File: src/rtl/vector_deserializer.sv
// Collects a stream of signed samples into a zero-padded vector for an adder tree.
// A vector closes on a full buffer or an accepted in_last and is held until taken.
module vector_deserializer #(
    parameter int WIDTH      = 17,
    parameter int INPUT_SIZE = 32
) (
    input  logic                    clk,
    input  logic                    reset,
    input  logic                    in_valid,
    output logic                    in_ready,
    input  logic signed [WIDTH-1:0] in_data,
    input  logic                    in_last,
    output logic                    out_valid,
    input  logic                    out_ready,
    output logic signed [WIDTH-1:0] out_data [INPUT_SIZE],
    output logic [$clog2(INPUT_SIZE+1)-1:0] out_count
);

    localparam int CW = $clog2(INPUT_SIZE + 1);

    localparam logic [0:0] FILL = 1'b0;
    localparam logic [0:0] HOLD = 1'b1;

    logic [0:0]              state_q, state_d;
    logic [CW-1:0]           count_q, count_d;
    logic signed [WIDTH-1:0] data_q [INPUT_SIZE];
    logic signed [WIDTH-1:0] data_d [INPUT_SIZE];

    logic accept;
    logic full;

    assign accept = in_valid && (state_q == FILL);
    assign full   = (count_q == CW'(INPUT_SIZE - 1));

    always_comb begin
        state_d = state_q;
        count_d = count_q;
        data_d  = data_q;
        if (accept) begin
            for (int i = 0; i < INPUT_SIZE; i++) begin
                if (count_q == CW'(i)) begin
                    data_d[i] = in_data;
                end
            end
            count_d = count_q + CW'(1);
            if (full || in_last) begin
                state_d = HOLD;
            end
        end else if ((state_q == HOLD) && out_ready) begin
            // Clearing on release keeps unwritten slots of the next short vector at zero.
            state_d = FILL;
            count_d = '0;
            for (int i = 0; i < INPUT_SIZE; i++) begin
                data_d[i] = '0;
            end
        end
    end

    always_ff @(posedge clk or negedge reset) begin
        if (!reset) begin
            state_q <= FILL;
            count_q <= '0;
            for (int i = 0; i < INPUT_SIZE; i++) begin
                data_q[i] <= '0;
            end
        end else begin
            state_q <= state_d;
            count_q <= count_d;
            data_q  <= data_d;
        end
    end

    assign in_ready  = (state_q == FILL);
    assign out_valid = (state_q == HOLD);
    assign out_count = count_q;
    assign out_data  = data_q;

endmodule

File: config.mk
export PLATFORM = asap7
export DESIGN_NAME = vector_deserializer
export DESIGN_NICKNAME = d
export VERILOG_FILES = /design/src/rtl/vector_deserializer.sv
export SDC_FILE = /design/constraint.sdc
export NUM_CORES = 1
export LEC_CHECK = 0
export BUFFER_PORTS_ARGS = -buffer_cell BUFx2_ASAP7_75t_R
export CAP_MARGIN = 20
export CORE_ASPECT_RATIO = 1.25
export CORE_MARGIN = 1.5
export CORE_UTILIZATION = 61
export CORNER = TC
export CTS_BUF_LIST = BUFx4_ASAP7_75t_R BUFx8_ASAP7_75t_R BUFx16f_ASAP7_75t_R
export CTS_CLUSTER_SIZE = 40
export DETAILED_ROUTE_END_ITERATION = 8
export GPL_TIMING_DRIVEN = 0
export PLACE_DENSITY = 0.88
export SLEW_MARGIN = 40
export SYNTH_ARGS = -nofsm -noshare
export SYNTH_HDL_FRONTEND = slang
export SYNTH_SLANG_ARGS = --single-unit
File: constraint.sdc
# times in ps, capacitances in fF
create_clock -name clk -period 600 [get_ports clk]
set_input_delay 120 -clock clk [delete_from_list [all_inputs] [get_ports clk]]
set_output_delay 120 -clock clk [all_outputs]
set_load 3 [all_outputs]
File: asap7_excerpts/config.mk
# From asap7/config.mk (excerpt)
# The design's config.mk overrides what is set with ?=.
export DONT_USE_CELLS          = *x1p*_ASAP7* *xp*_ASAP7*
export DONT_USE_CELLS          += SDF* ICG*
export MIN_ROUTING_LAYER       ?= M2
export MIN_CLK_ROUTING_LAYER   ?= M4
export MAX_ROUTING_LAYER       ?= M7
File: asap7_excerpts/tech.lef
# From asap7/lef/asap7_tech_1x_201209.lef (excerpt)
LAYER M1
  TYPE ROUTING ;
  DIRECTION VERTICAL ;
  PITCH 0.036 ;
  WIDTH 0.018 ;
END M1
LAYER M2
  TYPE ROUTING ;
  DIRECTION HORIZONTAL ;
  WIDTH 0.018 ;
  PITCH 0.045 0.036 ;
END M2
LAYER M3
  TYPE ROUTING ;
  DIRECTION VERTICAL ;
  PITCH 0.036 ;
  WIDTH 0.018 ;
END M3
LAYER M4
  TYPE ROUTING ;
  DIRECTION HORIZONTAL ;
  PITCH 0.048 ;
  WIDTH 0.024 ;
END M4
LAYER M5
  TYPE ROUTING ;
  DIRECTION VERTICAL ;
  PITCH 0.048 ;
  WIDTH 0.024 ;
END M5
LAYER M6
  TYPE ROUTING ;
  DIRECTION HORIZONTAL ;
  PITCH 0.064 ;
  WIDTH 0.032 ;
END M6
LAYER M7
  TYPE ROUTING ;
  DIRECTION VERTICAL ;
  PITCH 0.064 ;
  WIDTH 0.032 ;
  TYPE ROUTING ;
  DIRECTION VERTICAL ;
END M7
# From asap7/lef/asap7sc7p5t_28_R_1x_220121a.lef (excerpt)
SITE asap7sc7p5t
  CLASS CORE ;
  SIZE 0.054 BY 0.270 ;
END asap7sc7p5t
File: asap7_excerpts/setRC.tcl
# From asap7/setRC.tcl (excerpt)
# Resistance in kohm and capacitance in fF, per um of wire. Final timing uses extracted values instead.
set_layer_rc -layer M2 -resistance 4.62311E-02 -capacitance 1.84542E-01
set_layer_rc -layer M3 -resistance 3.63251E-02 -capacitance 1.53955E-01
set_layer_rc -layer M4 -resistance 2.03083E-02 -capacitance 1.89434E-01
set_layer_rc -layer M5 -resistance 1.93005E-02 -capacitance 1.71593E-01
set_layer_rc -layer M6 -resistance 1.18619E-02 -capacitance 1.76146E-01
set_layer_rc -layer M7 -resistance 1.25311E-02 -capacitance 1.47030E-01
set_wire_rc -signal -resistance 3.23151E-02 -capacitance 1.73323E-01
set_wire_rc -clock -resistance 5.13971E-02 -capacitance 1.44549E-01
File: asap7_excerpts/cells.lib
/* An excerpt, not the whole library; the values are those that the flow read. It holds, for a
   selection of cell families, the type with the most total area after synthesis of run 1. It also
   covers part of the worst setup path after synthesis of run 1. Delay tables are given for some
   arcs of that path, cut to the rows and columns near its slews and loads. Of an arc's conditions,
   only those that set its delay on the path are kept. Units and nominal conditions, the same in
   each file, are given once. Other cells, attributes and tables are omitted. */
/* asap7/lib/NLDM/asap7sc7p5t_AO_RVT_TT_nldm_211120.lib.gz */
library (asap7sc7p5t_AO_RVT_TT_nldm_211120) {
  delay_model : table_lookup;
  capacitive_load_unit (1,ff);
  leakage_power_unit : "1pW";
  time_unit : "1ps";
  voltage_unit : "1V";
  input_threshold_pct_fall : 50;
  input_threshold_pct_rise : 50;
  nom_temperature : 25;
  nom_voltage : 0.7;
  output_threshold_pct_fall : 50;
  output_threshold_pct_rise : 50;
  slew_lower_threshold_pct_fall : 10;
  slew_lower_threshold_pct_rise : 10;
  slew_upper_threshold_pct_fall : 90;
  slew_upper_threshold_pct_rise : 90;
  operating_conditions (PVT_0P7V_25C) {
    process : 1;
    temperature : 25;
    voltage : 0.7;
  }
  lu_table_template (delay_template_7x7_x1) {
    variable_1 : input_net_transition;
    variable_2 : total_output_net_capacitance;
  }
  cell (AO21x1_ASAP7_75t_R) {
    area : 0.08748;
    leakage_power () {
      value : 121.333;
    }
    pin (Y) {
      direction : output;
      function : "(A1 * A2) + (B)";
      max_capacitance : 46.08;
      timing () {
        related_pin : "B";
        timing_sense : positive_unate;
        timing_type : combinational;
        when : "(!A1 * A2)";
        cell_rise (delay_template_7x7_x1) {
          index_1 ("10, 20");
          index_2 ("0.72, 1.44");
          values ( \
            "15.5146, 18.6053", \
            "18.483, 21.5831" \
          );
        }
      }
    }
    pin (A1) {
      direction : input;
      capacitance : 0.556025;
      rise_capacitance : 0.556025;
      fall_capacitance : 0.547479;
    }
    pin (A2) {
      direction : input;
      capacitance : 0.57002;
      rise_capacitance : 0.57002;
      fall_capacitance : 0.56961;
    }
    pin (B) {
      direction : input;
      capacitance : 0.570737;
      rise_capacitance : 0.56451;
      fall_capacitance : 0.570737;
    }
  }
}
/* asap7/lib/NLDM/asap7sc7p5t_INVBUF_RVT_TT_nldm_220122.lib.gz */
library (asap7sc7p5t_INVBUF_RVT_TT_nldm_211120) {
  lu_table_template (delay_template_7x7_x1) {
    variable_1 : input_net_transition;
    variable_2 : total_output_net_capacitance;
  }
  cell (BUFx2_ASAP7_75t_R) {
    area : 0.0729;
    leakage_power () {
      value : 136.426;
    }
    pin (Y) {
      direction : output;
      function : "A";
      max_capacitance : 92.16;
    }
    pin (A) {
      direction : input;
      capacitance : 0.534279;
      rise_capacitance : 0.534279;
      fall_capacitance : 0.53423;
    }
  }
  cell (BUFx6f_ASAP7_75t_R) {
    area : 0.1458;
    pin (Y) {
      direction : output;
      function : "A";
      max_capacitance : 184.32;
      timing () {
        related_pin : "A";
        timing_sense : positive_unate;
        timing_type : combinational;
        cell_rise (delay_template_7x7_x1) {
          index_1 ("5, 10, 20, 40, 80");
          index_2 ("2.88, 5.76, 11.52");
          values ( \
            "14.6889, 17.1104, 21.3629", \
            "16.4199, 18.8364, 23.095", \
            "19.7255, 22.1322, 26.3731", \
            "24.7103, 27.1907, 31.4782", \
            "31.5073, 34.1041, 38.4662" \
          );
        }
      }
    }
    pin (A) {
      direction : input;
      capacitance : 1.20287;
      rise_capacitance : 1.20169;
      fall_capacitance : 1.20287;
    }
  }
  cell (INVx1_ASAP7_75t_R) {
    area : 0.04374;
    leakage_power () {
      value : 51.1588;
    }
    pin (Y) {
      direction : output;
      function : "!A";
      max_capacitance : 46.08;
    }
    pin (A) {
      direction : input;
      capacitance : 0.619928;
      rise_capacitance : 0.619928;
      fall_capacitance : 0.619647;
    }
  }
}
/* asap7/lib/NLDM/asap7sc7p5t_OA_RVT_TT_nldm_211120.lib.gz */
library (asap7sc7p5t_OA_RVT_TT_nldm_211120) {
  lu_table_template (delay_template_7x7_x1) {
    variable_1 : input_net_transition;
    variable_2 : total_output_net_capacitance;
  }
  cell (OA21x2_ASAP7_75t_R) {
    area : 0.10206;
    leakage_power () {
      value : 177.822;
    }
    pin (Y) {
      direction : output;
      function : "(A1 * B) + (A2 * B)";
      max_capacitance : 92.16;
      timing () {
        related_pin : "B";
        timing_sense : positive_unate;
        timing_type : combinational;
        when : "(A1 * !A2)";
        cell_rise (delay_template_7x7_x1) {
          index_1 ("5, 10, 20");
          index_2 ("1.44, 2.88, 5.76");
          values ( \
            "21.7928, 25.4705, 31.8497", \
            "22.9436, 26.6196, 33.0126", \
            "25.2324, 28.9025, 35.2839" \
          );
        }
      }
    }
    pin (A1) {
      direction : input;
      capacitance : 0.554684;
      rise_capacitance : 0.547145;
      fall_capacitance : 0.554684;
    }
    pin (A2) {
      direction : input;
      capacitance : 0.584891;
      rise_capacitance : 0.583924;
      fall_capacitance : 0.584891;
    }
    pin (B) {
      direction : input;
      capacitance : 0.572654;
      rise_capacitance : 0.572654;
      fall_capacitance : 0.565111;
    }
  }
}
/* asap7/lib/NLDM/asap7sc7p5t_SEQ_RVT_TT_nldm_220123.lib */
library (asap7sc7p5t_SEQ_RVT_TT_nldm_220123) {
  cell (DFFASRHQNx1_ASAP7_75t_R) {
    area : 0.37908;
    leakage_power () {
      value : 288.555;
    }
    pin (QN) {
      direction : output;
      function : "IQN";
      max_capacitance : 46.08;
    }
    pin (CLK) {
      direction : input;
      capacitance : 0.462899;
      rise_capacitance : 0.462899;
      fall_capacitance : 0.461096;
    }
    pin (D) {
      direction : input;
      capacitance : 0.561679;
      rise_capacitance : 0.561679;
      fall_capacitance : 0.558755;
    }
    pin (RESETN) {
      direction : input;
      capacitance : 0.73979;
      rise_capacitance : 0.73979;
      fall_capacitance : 0.737324;
    }
    pin (SETN) {
      direction : input;
      capacitance : 1.07945;
      rise_capacitance : 1.07724;
      fall_capacitance : 1.07945;
    }
    ff (IQN,IQNN) {
      clear : "!SETN";
      clocked_on : "CLK";
      next_state : "!D";
      preset : "!RESETN";
    }
  }
}
/* asap7/lib/NLDM/asap7sc7p5t_SIMPLE_RVT_TT_nldm_211120.lib.gz */
library (asap7sc7p5t_SIMPLE_RVT_TT_nldm_211120) {
  lu_table_template (delay_template_7x7_x1) {
    variable_1 : input_net_transition;
    variable_2 : total_output_net_capacitance;
  }
  cell (AND4x2_ASAP7_75t_R) {
    area : 0.11664;
    pin (Y) {
      direction : output;
      function : "(A * B * C * D)";
      max_capacitance : 92.16;
      timing () {
        related_pin : "D";
        timing_sense : positive_unate;
        timing_type : combinational;
        cell_rise (delay_template_7x7_x1) {
          index_1 ("10, 20");
          index_2 ("1.44, 2.88, 5.76");
          values ( \
            "36.7973, 41.5265, 49.1926", \
            "38.3768, 43.1163, 50.7862" \
          );
        }
      }
    }
    pin (A) {
      direction : input;
      capacitance : 0.594102;
      rise_capacitance : 0.593134;
      fall_capacitance : 0.594102;
    }
    pin (B) {
      direction : input;
      capacitance : 0.551155;
      rise_capacitance : 0.551155;
      fall_capacitance : 0.540222;
    }
    pin (C) {
      direction : input;
      capacitance : 0.548683;
      rise_capacitance : 0.548683;
      fall_capacitance : 0.536434;
    }
    pin (D) {
      direction : input;
      capacitance : 0.565816;
      rise_capacitance : 0.565816;
      fall_capacitance : 0.553128;
    }
  }
  cell (AND5x2_ASAP7_75t_R) {
    area : 0.2916;
    pin (Y) {
      direction : output;
      function : "(A * B * C * D * E)";
      max_capacitance : 368.64;
      timing () {
        related_pin : "E";
        timing_sense : positive_unate;
        timing_type : combinational;
        cell_rise (delay_template_7x7_x1) {
          index_1 ("10, 20");
          index_2 ("5.76, 11.52");
          values ( \
            "50.8171, 63.9418", \
            "52.7088, 65.8344" \
          );
        }
      }
    }
    pin (A) {
      direction : input;
      capacitance : 0.997415;
      rise_capacitance : 0.99156;
      fall_capacitance : 0.997415;
    }
    pin (B) {
      direction : input;
      capacitance : 0.948971;
      rise_capacitance : 0.948971;
      fall_capacitance : 0.914831;
    }
    pin (C) {
      direction : input;
      capacitance : 0.977818;
      rise_capacitance : 0.977818;
      fall_capacitance : 0.94302;
    }
    pin (D) {
      direction : input;
      capacitance : 0.947618;
      rise_capacitance : 0.947618;
      fall_capacitance : 0.90668;
    }
    pin (E) {
      direction : input;
      capacitance : 0.934934;
      rise_capacitance : 0.934934;
      fall_capacitance : 0.895598;
    }
  }
}
-- After elaboration in Yosys (flattened, before gate mapping)
Cells that the tools add are included.
- register bits after elaboration: 551
- input bits: 22
- output and inout port bits: 552
- word-level logic and storage cells: 177
- add/subtract/negate cells: 1
- equal/unequal tests: 64
- muxes and demuxes: 39
- bitwise gates (word level): 1
- reduce and logical (&&, ||, !) cells: 38
- operators by type and width (kind ; count):
    $mux 544 ; 2
    $mux 17 ; 32
    $eq 6x5->1 const B ; 16
    $ne 2x1->1 const B ; 33
    $reduce_and 2->1 ; 33
    $eq 6x4->1 const B ; 8
    $eq 6x3->1 const B ; 4
    $eq 6x2->1 const B ; 2
    $mux 6 ; 2
    $add 6x1->6 const B ; 1
    $eq 6x1->1 const B ; 1
    $logic_not 6->1 ; 1
    $mux 1 ; 3
    $logic_and 1x1->1 ; 2
    $reduce_bool 2->1 ; 1
    $logic_or 1x1->1 ; 1
    $not 1->1 ; 1

-- Longest topological paths before layout
Gate-level depths: netlist of run 1.
- word-level depth: 4
- depth in mapped cells: 8
- gate-level depth less buffers: 4

-- Worst setup path before layout of run 1
No wires, ideal clock.
- path kind: input to register
- start point: input in_valid
- end point: register data_q (netlist bit out_data[458])
- setup time: 18.8 ps
- data arrival time: 314.1 ps
- required time: 581.2 ps
- path slack: 267.1 ps
- cell stages on the path: 7
- path buffers: 3
- cells stage by stage: BUFx6f AND4x2 BUFx6f AND5x2 BUFx6f AO21x1 OA21x2
- longest elaborated chain between the ends: 3
- elaborated cells between the ends (all ways): 5
- classes of those cells: eq/ne: 1; mux: 1; reduce/logical: 3
- ends and longest elaborated chain (element ; RTL line ; source):
    from (decl) ; 9 ; input logic in_valid,
    $logic_and 1x1->1 (*) ; 32 ; assign accept = in_valid && (state_q == FILL);
    $ne 2x1->1 (no line) / $reduce_bool 2->1 (equally long branches) ; n/a ;
    $reduce_and 2->1 (no line) ; n/a ;
    to (signal assigned) ; 69 ; data_q <= data_d;
    to (decl) ; 26 ; logic signed [WIDTH-1:0] data_q [INPUT_SIZE];
Mark *: on every way between the ends. The rest lies on a longest branch, timed or not.
A chain may end at the register's enable or synchronous reset.

-- Worst setup path in the final report of run 1
- start point: register count_q[0], in the netlist out_count[0]
- end point: output out_count[0]
- RTL lines (element ; RTL line ; source):
    from (decl) ; 25 ; logic [CW-1:0] count_q, count_d;
    from (signal assigned) ; 68 ; count_q <= count_d;
    to (decl) ; 16 ; output logic [$clog2(INPUT_SIZE+1)-1:0] out_count
No word-level cell between the ends.

-- Cells and area after synthesis of run 1, for the excerpt's cell types
- cells by type (library cell ; count ; area (um^2)):
    DFFASRHQNx1 ; 551 ; 208.873
    OA21x2 ; 409 ; 41.743
    INVx1 ; 549 ; 24.013
    AO21x1 ; 226 ; 19.770
    BUFx2 ; 169 ; 12.320
    BUFx6f ; 21 ; 3.062
    AND5x2 ; 9 ; 2.624
    AND4x2 ; 6 ; 0.700
    types not in the excerpt (26) ; 619 ; 71.632
    all cells ; 2559 ; 384.737

-- Worst setup path after synthesis of run 1, arc by arc
No wires, ideal clock.
- path kind: input to register
- input arrival: 120.0 ps
- arc by arc (library cell ; timing arc ; edges ; input slew (ps) ; fanout ; load capacitance (fF) ; arc delay (ps)):
    BUFx6f ; A to Y ; rise to rise ; 0.0 ; 10 ; 8.67 ; 17.5
    AND4x2 ; D to Y ; rise to rise ; 17.0 ; 2 ; 2.14 ; 40.2
    BUFx6f ; A to Y ; rise to rise ; 20.8 ; 10 ; 7.90 ; 23.9
    AND5x2 ; E to Y ; rise to rise ; 16.0 ; 8 ; 5.15 ; 50.6
    BUFx6f ; A to Y ; rise to rise ; 32.7 ; 10 ; 5.65 ; 25.2
    AO21x1 ; B to Y ; rise to rise ; 13.3 ; 1 ; 0.57 ; 15.9
    OA21x2 ; B to Y ; rise to rise ; 10.3 ; 1 ; 0.56 ; 20.8
- data arrival time: 314.1 ps
- required time: 581.2 ps
- path slack: 267.1 ps

==> impl_metrics.ini, run 1 <==
[sta]
fin_tns_setup_ps = 0
tightest_slew_ps = 157.6
fin_skew_ps = 10.46
fin_ws_ps = 156.2
post-route-min-period_ps = 443.8
drv_slew = 0
fin_crit_sh_pct = 73.96
hold_viol = 0
slew_headroom_pct = 50.75
grt_setup_unrepaired = false
whs_ps = 17.39
fmax_ghz = 2.253
setup_viol = 0

[min_path]
min_path_type = in2async

[cts]
ctsResizeCount = 0
clock_latency_ps = 102
clk_path_buf_depth = 3
cts_sinks = 551
cts_setup_buffers = 0
htree_num_levels = 1
postCtsHoldBufs = 0
cts_tree = built
clk_pin_slew_worst_paths_ps = 20
clockRootBuffer = BUFx8
numCtsBuffers = 28

[power]
power_uw = 2427
p_per_area_nw_per_um2 = 5144
ir_drop_mv = 3.096
leakage_uw = 0.4030

[setup_path]
critPathLaunch = out_count[0]
worstReg2RegStart = out_valid
crit_path_start_kind = flip-flop
crit_fanout = 10
critPathArrivalTime_ps = 324
critPathKind = reg2out
required_ps = 480
crit_path_end_kind = output port

[drt]
ant_nets = 0
routed_wl_mm = 11.76
dr_wl_m4_mm = 2.310
vias = 31250
drt-initial-drc-count = 1086
firstDrtPassIters = 5
vias_per_cell = 7.918
wl_m3_mm = 5.835
wl_per_cell_um = 2.980
drcViolationCount = 0
wl_m2_mm = 3.177

[synth]
synth.distinct_cells = 34
syn_area_per_cell_um2 = 0.1503
yosys_warnings = 1
synth_area_um2 = 384.7
ys_ff_latch = 551
yosysSeqAreaShare_pct = 54.29
synth_cells = 2559

[die]
start_util_pct = 61.73
fp.dieW_um = 25.46
num_rows = 103
fp.dieArea_um2 = 791.3
core-area_um2 = 623.2
die_h_um = 31.08
io_pins = 574

[grt]
grt_pass1_vias = 26450
grt_max_degree = 67
grt_pass1_wl_mm = 16.89
grt-ovfl-total = 0
track_usage_pct = 17.30

[final_layout]
antennaDiodeCount = 0
final_layout_size_suffix_gt1_share_pct = 36.30
area_growth_pct = 22.65
fin_util_pct = 75.72
nets = 3741

[place]
gp_congestion = 0.6050
port_buffers = 571
detailed_place_hpwl_mm = 8.942
place_ws_ps = 236.5

[run_status]
outcome = completed

[flow_run]
maxCapViolCount = 0
==> cells by family (layout without fill, tap and decap cells) <==
| kind of cell | after synthesis | after routing | share of synthesized area (%) |
|---|---|---|---|
| buf+inv | 797 | 1429 | 11.74 |
| other cells | 1 | 551 | 0.01137 |
| flops | 551 | 551 | 54.29 |
| compound gates | 1082 | 1082 | 30.31 |
| simple gates | 128 | 128 | 3.649 |
==> final timing paths <==
kind	end	slack (ps)	cells past startpoint
worst max-delay path	out_count[0]	156	4
worst min-delay path	out_data[258]	17	1
worst max register to register	out_data[309]	264	7
worst min register to register	out_data[302]	67	2
max in group asynchronous	out_data[297]	299	5
min in group clk	out_data[1]	45	2
==> metal layers <==
metal	share of wire [%]	global-route usage (%)	vias up
M4	20	6.725	415
M5	3.6	3.356	16
M7	0.0085	0	-
M2	27	38.65	16790
M3	50	36.26	3784
M1	-	-	10240
M6	0.10	0.1177	4
==> registers in the layout, indices dropped and copies added (netlist names) <==
| signal | flops |
|---|---|
| out_count | 6 |
| out_data | 544 |
| out_valid | 1 |
==> cells in the mapped netlist, drive strengths merged <==
cell         n  share of area, %
AOI21        1             0.030
AND5         9              0.68
DFFASRHQN  551                54
TIEHI        1             0.011
BUF        244               5.4
AND2         6              0.17
AOI211      17              0.77
OR3         23              0.52
OA211       36               1.1
AND4         8              0.23
NAND2       37              0.87
OA21       409                11
OR2          3             0.068
AO221       68               2.6
OR5          9              0.27
OR4          7              0.20
INV        553               6.3
OAI21      240               7.3
AO32        85               2.6
AO21       226               5.1
AND3        24              0.58
NOR2         2             0.045
==> cell type report <==
class                           instances  area [µm²]
Fill cell                            2956       151.3
Tie cell                              551       24.10
Timing Repair Buffer                  580       45.66
Clock inverter                         18       1.750
Sequential cell                       551       208.9
Multi-Input combinational cell       1210       130.7
Clock buffer                           34       9.667
Buffer                                244       20.89
Inverter                              553       24.26
Tap cell                              206       6.007
==> cells in the final DEF (no fill, tap or decap), types with 2 or more instances in the layout <==
master and count:
AND3x2 2, NAND2x2 2, OA21x2 409, AND3x1 21, BUFx12f 3, BUFx16f 26, BUFx3 42, OR3x1 23
NOR2x1 2, INVx1 549, AO221x1 68, AND2x2 4, AND2x4 2, BUFx8 8, AND4x2 6, BUFx6f 21
INVx3 8, TIEHIx1 551, INVx4 2, OR4x2 4, BUFx2 739, OR4x1 3, AO21x1 226, INVx2 6
BUFx24 9, AND4x1 2, AOI211x1 17, OAI21x1 240, INVx5 3, OR2x2 3, NAND2x1 35, DFFASRHQNx1 551
OA211x2 36, AND5x2 9, OR5x1 9, AO32x1 85, BUFx4f 9
==> critical path, cell delays in order (launching register included) <==
cell and delay [ps]:
DFFASRHQNx1 67, INVx1 33, BUFx2 43, BUFx2 41, BUFx2 33
==> per-stage QoR <==
stage / std cells / instance area, µm²
after global routing: 3947 / 471.9
after CTS: 3947 / 471.9
after global placement: 3886 / 456.4
after floorplan: 3109 / 408.8
final: 3947 / 471.9
after detailed placement: 3895 / 460.5
==> power breakdown <==
part           internal [µW]  switching, µW
combinational            322            504
clock                    354            388
sequential               810           49.6
(Power assumes the default switching activity.)
==> run 2: changes to the inputs <==
ABC_AREA = 1   (was unset)
CORE_UTILIZATION = 52   (was 61)
PLACE_DENSITY = 0.79   (was 0.88)
clock period = 380 ps   (was 600 ps; I/O delays follow)
==> impl_metrics.ini, run 2 <==
[drt]
firstDrtPassIters = 4
drt-initial-drc-count = 731
vias = 30780
routed_wl_mm = 12.27
ant_nets = 0
drcViolationCount = 0
vias_per_cell = 7.076
wl_per_cell_um = 2.820

[synth]
synth_common_cells = INVx1 (570), DFFASRHQNx1 (551), NAND2x1 (315)
synth.distinct_cells = 25
ys_ff_latch = 551
synth_top_area_share_pct = 49.55
yosys_warnings = 1
yosysTopAreaCell = DFFASRHQNx1
synth_most_common_cell = INVx1
synthTopCellsByArea = DFFASRHQNx1 (50%), AOI211x1 (11%), OAI21x1 (8.0%)
yosysSeqAreaShare_pct = 49.55
syn_area_per_cell_um2 = 0.1492
synth_cells = 2826
synth_area_um2 = 421.6
ys_async_sr_fraction_pct = 100.0
ys.flop_type = DFFASRHQNx1

[cts]
clock_latency_ps = 103
htree_num_levels = 1
cts_tree = built
numCtsBuffers = 29
cts_sinks = 551
clockRootBuffer = BUFx8
clk_pin_slew_worst_paths_ps = 20
clk_path_buf_depth = 3

[sta]
fmax_ghz = 2.654
fin_crit_sh_pct = 99.17
whs_ps = 9.194
fin_tns_setup_ps = 0
drv_slew = 0
setup_viol = 0
tightest_slew_ps = 161.6
fin_skew_ps = 10.44
slew_headroom_pct = 49.49
grt_setup_unrepaired = true
hold_viol = 0
post-route-min-period_ps = 376.8

[power]
ir_drop_mv = 4.495
share_seq_of_total_power_pct = 35.7
p_per_area_nw_per_um2 = 10780
power.combinational.fraction_pct = 42.5
leakage_uw = 0.3540
pwr-share-clk_pct = 21.8
switchingPower_uw = 2365
swShare_pct = 42.49
p_int_uw = 3201

[setup_path]
critPathKind = reg2reg
critPathArrivalTime_ps = 457
crit_fanout = 10
required_ps = 460
crit_path_start_kind = flip-flop
crit_path_end_kind = flip-flop

[die]
fp.dieArea_um2 = 991.6
core-area_um2 = 803.5
die_h_um = 34.83
start_util_pct = 52.47
io_pins = 574
fp.dieW_um = 28.47
num_rows = 117

[place]
gp_congestion = 0.6063
port_buffers = 572
detailed_place_hpwl_mm = 9.233

[final_layout]
nets = 4057
final_cell_mix = BUFx2 (754), INVx1 (570), DFFASRHQNx1 (551), TIEHIx1 (551), NAND2x1 (314)
largest_reg_flops = 544
area_growth_pct = 22.41
nFillCells = 4301
final_common_cell = BUFx2
antennaDiodeCount = 0
final_layout_size_suffix_gt1_share_pct = 23.66
seq_area_um2 = 208.9
multi_input_area_um2 = 169.1

[run_status]
outcome = completed

[grt]
grt_pass1_wl_mm = 17.71
grt_pass1_vias = 27450
grt_max_degree = 66
track_usage_pct = 14.59
grt-ovfl-total = 0

[flow_run]
maxCapViolCount = 0

[min_path]
min_path_type = in2async
[run 2: changes by cell type after synthesis, moves of 17 or more]
cell	change
AO21x1	-214
AO221x1	-68
AO32x1	-85
AOI211x1	+239
AOI21x1	+264
BUFx6f	-17
INVx1	+21
NAND2x1	+280
NAND2x2	+18
NOR2x1	+267
OA211x2	-36
OA21x2	-408
OAI21x1	+50
OR3x1	-23
[run 2: critical path, cell delays in order, from the launching register on]
cell         delay [ps]
DFFASRHQNx1          74
BUFx6f               31
NAND2x2              35
NOR3x2               32
BUFx3                33
NAND2x1              53
BUFx3                48
AOI21x1              17
NOR2x1               14
[run 2: power groups by stage]
stage	registers, µW	logic, µW	clock network, µW
after floorplan	2010	1590	0
after global placement	2040	2320	0
after detailed placement	2030	2350	0
final	1990	2360	1210
after global routing	2000	2480	1260
after CTS	1990	2370	1210
[run 2: worst paths after layout]
| path | cells after the start | slack [ps] | to | start |
|---|---|---|---|---|
| setup / recovery | 8 | 3 | out_data[423] | out_valid |
| hold / removal | 3 | 9 | out_data[217] | reset |
| setup reg to reg | 8 | 3 | out_data[423] | out_valid |
| hold reg to reg | 1 | 55 | out_data[151] | out_data[151] |
| max in group asynchronous | 5 | 180 | out_data[61] | reset |
| min in group clk | 3 | 9 | out_valid | in_last |
[run 2: final cells by class]
class | instances | share of cell area [%]
plain buffers | 233 | 3.608
clock buffers | 34 | 1.873
tie cells | 551 | 4.670
well taps | 293 | 1.656
multi-input cells | 1466 | 32.78
inverters | 575 | 4.888
clock inverters | 19 | 0.4492
flip-flops and latches | 551 | 40.48
repair buffers | 628 | 9.603
[run 2: cell families (layout without fill, tap and decap cells)]
| kind of cell | after synthesis | in the layout | share of synthesized area, % |
|---|---|---|---|
| DFF | 551 | 551 | 49.55 |
| other | 1 | 551 | 0.01038 |
| and+or+nand+nor | 641 | 641 | 13.81 |
| AOI/OAI and AO/OA | 825 | 825 | 26.28 |
| buffers and inverters | 808 | 1489 | 10.35 |
[run 2: what timing repair did]
action / CTS / global route
pin swaps: 6 / 2
hold buffers: 20 / 0
hold endpoints to repair: 68 / 0
setup buffers: 14 / 13
resized for setup: 4 / 8
setup endpoints to repair: 233 / 119
[run 2: metal layers]
metal,up-vias,share of wire [%],GRT usage (%),wire length (µm)
M7,-,0.033,0,4
M6,2,0.049,0,6
M5,14,3.4,3.069,420
M4,396,15,6.146,1826
M3,2475,49,29.81,6060
M2,17240,32,32.72,3947
M1,10660,-,-,-
[run 2: stage by stage]
step	area (µm²)	worst slack (ps)	util (%)	power (µW)	cells
floorplan	445.6	41.33	-	3603	3376
global placement	495.9	-767.5	61.72	4359	4241
detailed placement	499.8	-24.05	62.21	4376	4250
CTS	514.6	4.957	64.05	5570	4337
global route	516.0	-4.683	64.23	5743	4350
finish	516.0	3.170	64.23	5565	4350
==> run 3: changes to the inputs <==
ABC_AREA = unset   (was 1)
CORE_UTILIZATION = 51   (was 52)
PLACE_DENSITY = 0.78   (was 0.79)
clock period = 340 ps   (was 380 ps; I/O delays follow)
==> impl_metrics.ini, run 3 (same netlist as run 1, synthesis figures left out) <==
[drt]
routed_wl_mm = 12.25
wl_m3_mm = 6.137
drcViolationCount = 0
drt-initial-drc-count = 1015
ant_nets = 0
dr_wl_m4_mm = 2.067
wl_m2_mm = 3.641
firstDrtPassIters = 6
vias = 31240
wl_per_cell_um = 3.071
vias_per_cell = 7.832

[setup_path]
required_ps = 417
critPathKind = reg2reg
crit_fanout = 10
slowest_delay_ps = 64
crit_path_start_kind = flip-flop
crit_slowest_cell = DFFASRHQNx1
crit_top_cell = BUFx6f
crit_buf_inv = 4
crit_chain = BUFx6f > BUFx6f > AND4x2 > BUFx6f > AND5x2 > BUFx6f > AO21x1 > OA21x2
critPathArrivalTime_ps = 413
path_delay_family = buffers and inverters
crit_path_end_kind = flip-flop

[cts]
cts_sinks = 551
htree_num_levels = 1
clock_latency_ps = 104
clockRootBuffer = BUFx8
clk_path_buf_depth = 3
cts_tree = built
numCtsBuffers = 29
clk_pin_slew_worst_paths_ps = 19

[place]
gp_congestion = 0.5978
detailed_place_hpwl_mm = 9.233
port_buffers = 571
dpl_cell_area_um2 = 461.5

[die]
die_h_um = 33.71
fp.dieArea_um2 = 929.2
start_util_pct = 51.44
num_rows = 113
io_pins = 574
core-area_um2 = 748.0
fp.dieW_um = 27.57

[final_layout]
final_layout_size_suffix_gt1_share_pct = 36.76
largest_reg_flops = 544
nets = 3765
final_cell_mix = BUFx2 (748), DFFASRHQNx1 (551), TIEHIx1 (551), INVx1 (547), OA21x2 (409)
area_growth_pct = 23.56
antennaDiodeCount = 0
final_common_cell = BUFx2
fin_area_um2 = 475.4

[sta]
setup_viol = 0
post-route-min-period_ps = 335.7
hold_viol = 0
tightest_slew_ps = 138.3
fin_tns_setup_ps = 0
fin_crit_sh_pct = 98.74
slew_headroom_pct = 56.79
drv_slew = 0
grt_setup_unrepaired = true
fin_skew_ps = 12.37
fmax_ghz = 2.979

[grt]
grt_max_degree = 68
grt_pass1_vias = 26310
track_usage_pct = 15.24
grt_pass1_wl_mm = 17.47
grt-ovfl-total = 0

[min_path]
min_path_type = in2reg

[power]
p_per_area_nw_per_um2 = 9047
leakage_uw = 0.4068
ir_drop_mv = 4.560

[run_status]
outcome = completed

[flow_run]
maxCapViolCount = 0
-- run 3: path summary, 6_finish.rpt --
kind	startpoint	endpoint	slack, ps	cells past startpoint
max	out_valid	out_data[375]	4	8
min	in_last	out_valid	6	4
max reg2reg	out_valid	out_data[375]	4	8
min reg2reg	out_data[300]	out_data[300]	67	2
max in group asynchronous	reset	out_data[130]	49	8
min in group asynchronous	reset	out_data[314]	15	4
-- run 3: cell type report --
type	count	area, µm²
Fill cell	3854	272.6
Tap cell	226	6.590
Buffer	240	20.88
Multi-Input combinational cell	1210	130.7
Inverter	553	24.38
Timing Repair Buffer	607	48.20
Sequential cell	551	208.9
Tie cell	551	24.10
Clock buffer	34	9.521
Clock inverter	16	2.085
-- run 3: report_power, final --
| group | total [µW] | switching (µW) | internal, µW |
|---|---|---|---|
| Combinational | 1480 | 897 | 581 |
| Clock | 1310 | 691 | 616 |
| Sequential | 1520 | 85.7 | 1430 |
| Total | 4300 | 1670 | 2630 |
-- run 3: stage by stage --
stage	instances	power, µW	worst slack, ps	util (%)	hold WS (ps)
after floorplan	3109	2538	43.87	-	46.84
after global placement	3906	2977	-792.1	61.10	67.39
after detailed placement	3916	3000	13.83	61.70	67.51
after CTS	3984	4282	0.03592	63.48	1.166
after global routing	3988	4407	-2.867	63.55	0.5294
final	3988	4301	4.291	63.55	6.359
-- run 3: worst reg2reg max path: cells and delay by family, from the launching register on --
kind	cells	stage delay [ps]
buffers and inverters	4	103
and+or+nand+nor	2	101
DFF	1	64
AOI/OAI and AO/OA	2	40
-- run 3: timing repair --
action	in CTS	in global routing
hold buffers	19	0
hold endpoints to repair	72	0
endpoints found under the setup margin	7	43
resized for setup	14	10
setup buffers	2	5
-- run 3: per-layer routing --
layer  vias up  GRT usage (%)  part of all wire (%)
M3        3326          32.29                    50
M1       10290              -                     -
M2       17170          33.93                    30
M5          14          2.632                   3.2
M7           -              0                0.0082
M6           4        0.08588                 0.098
M4         439          5.657                    17
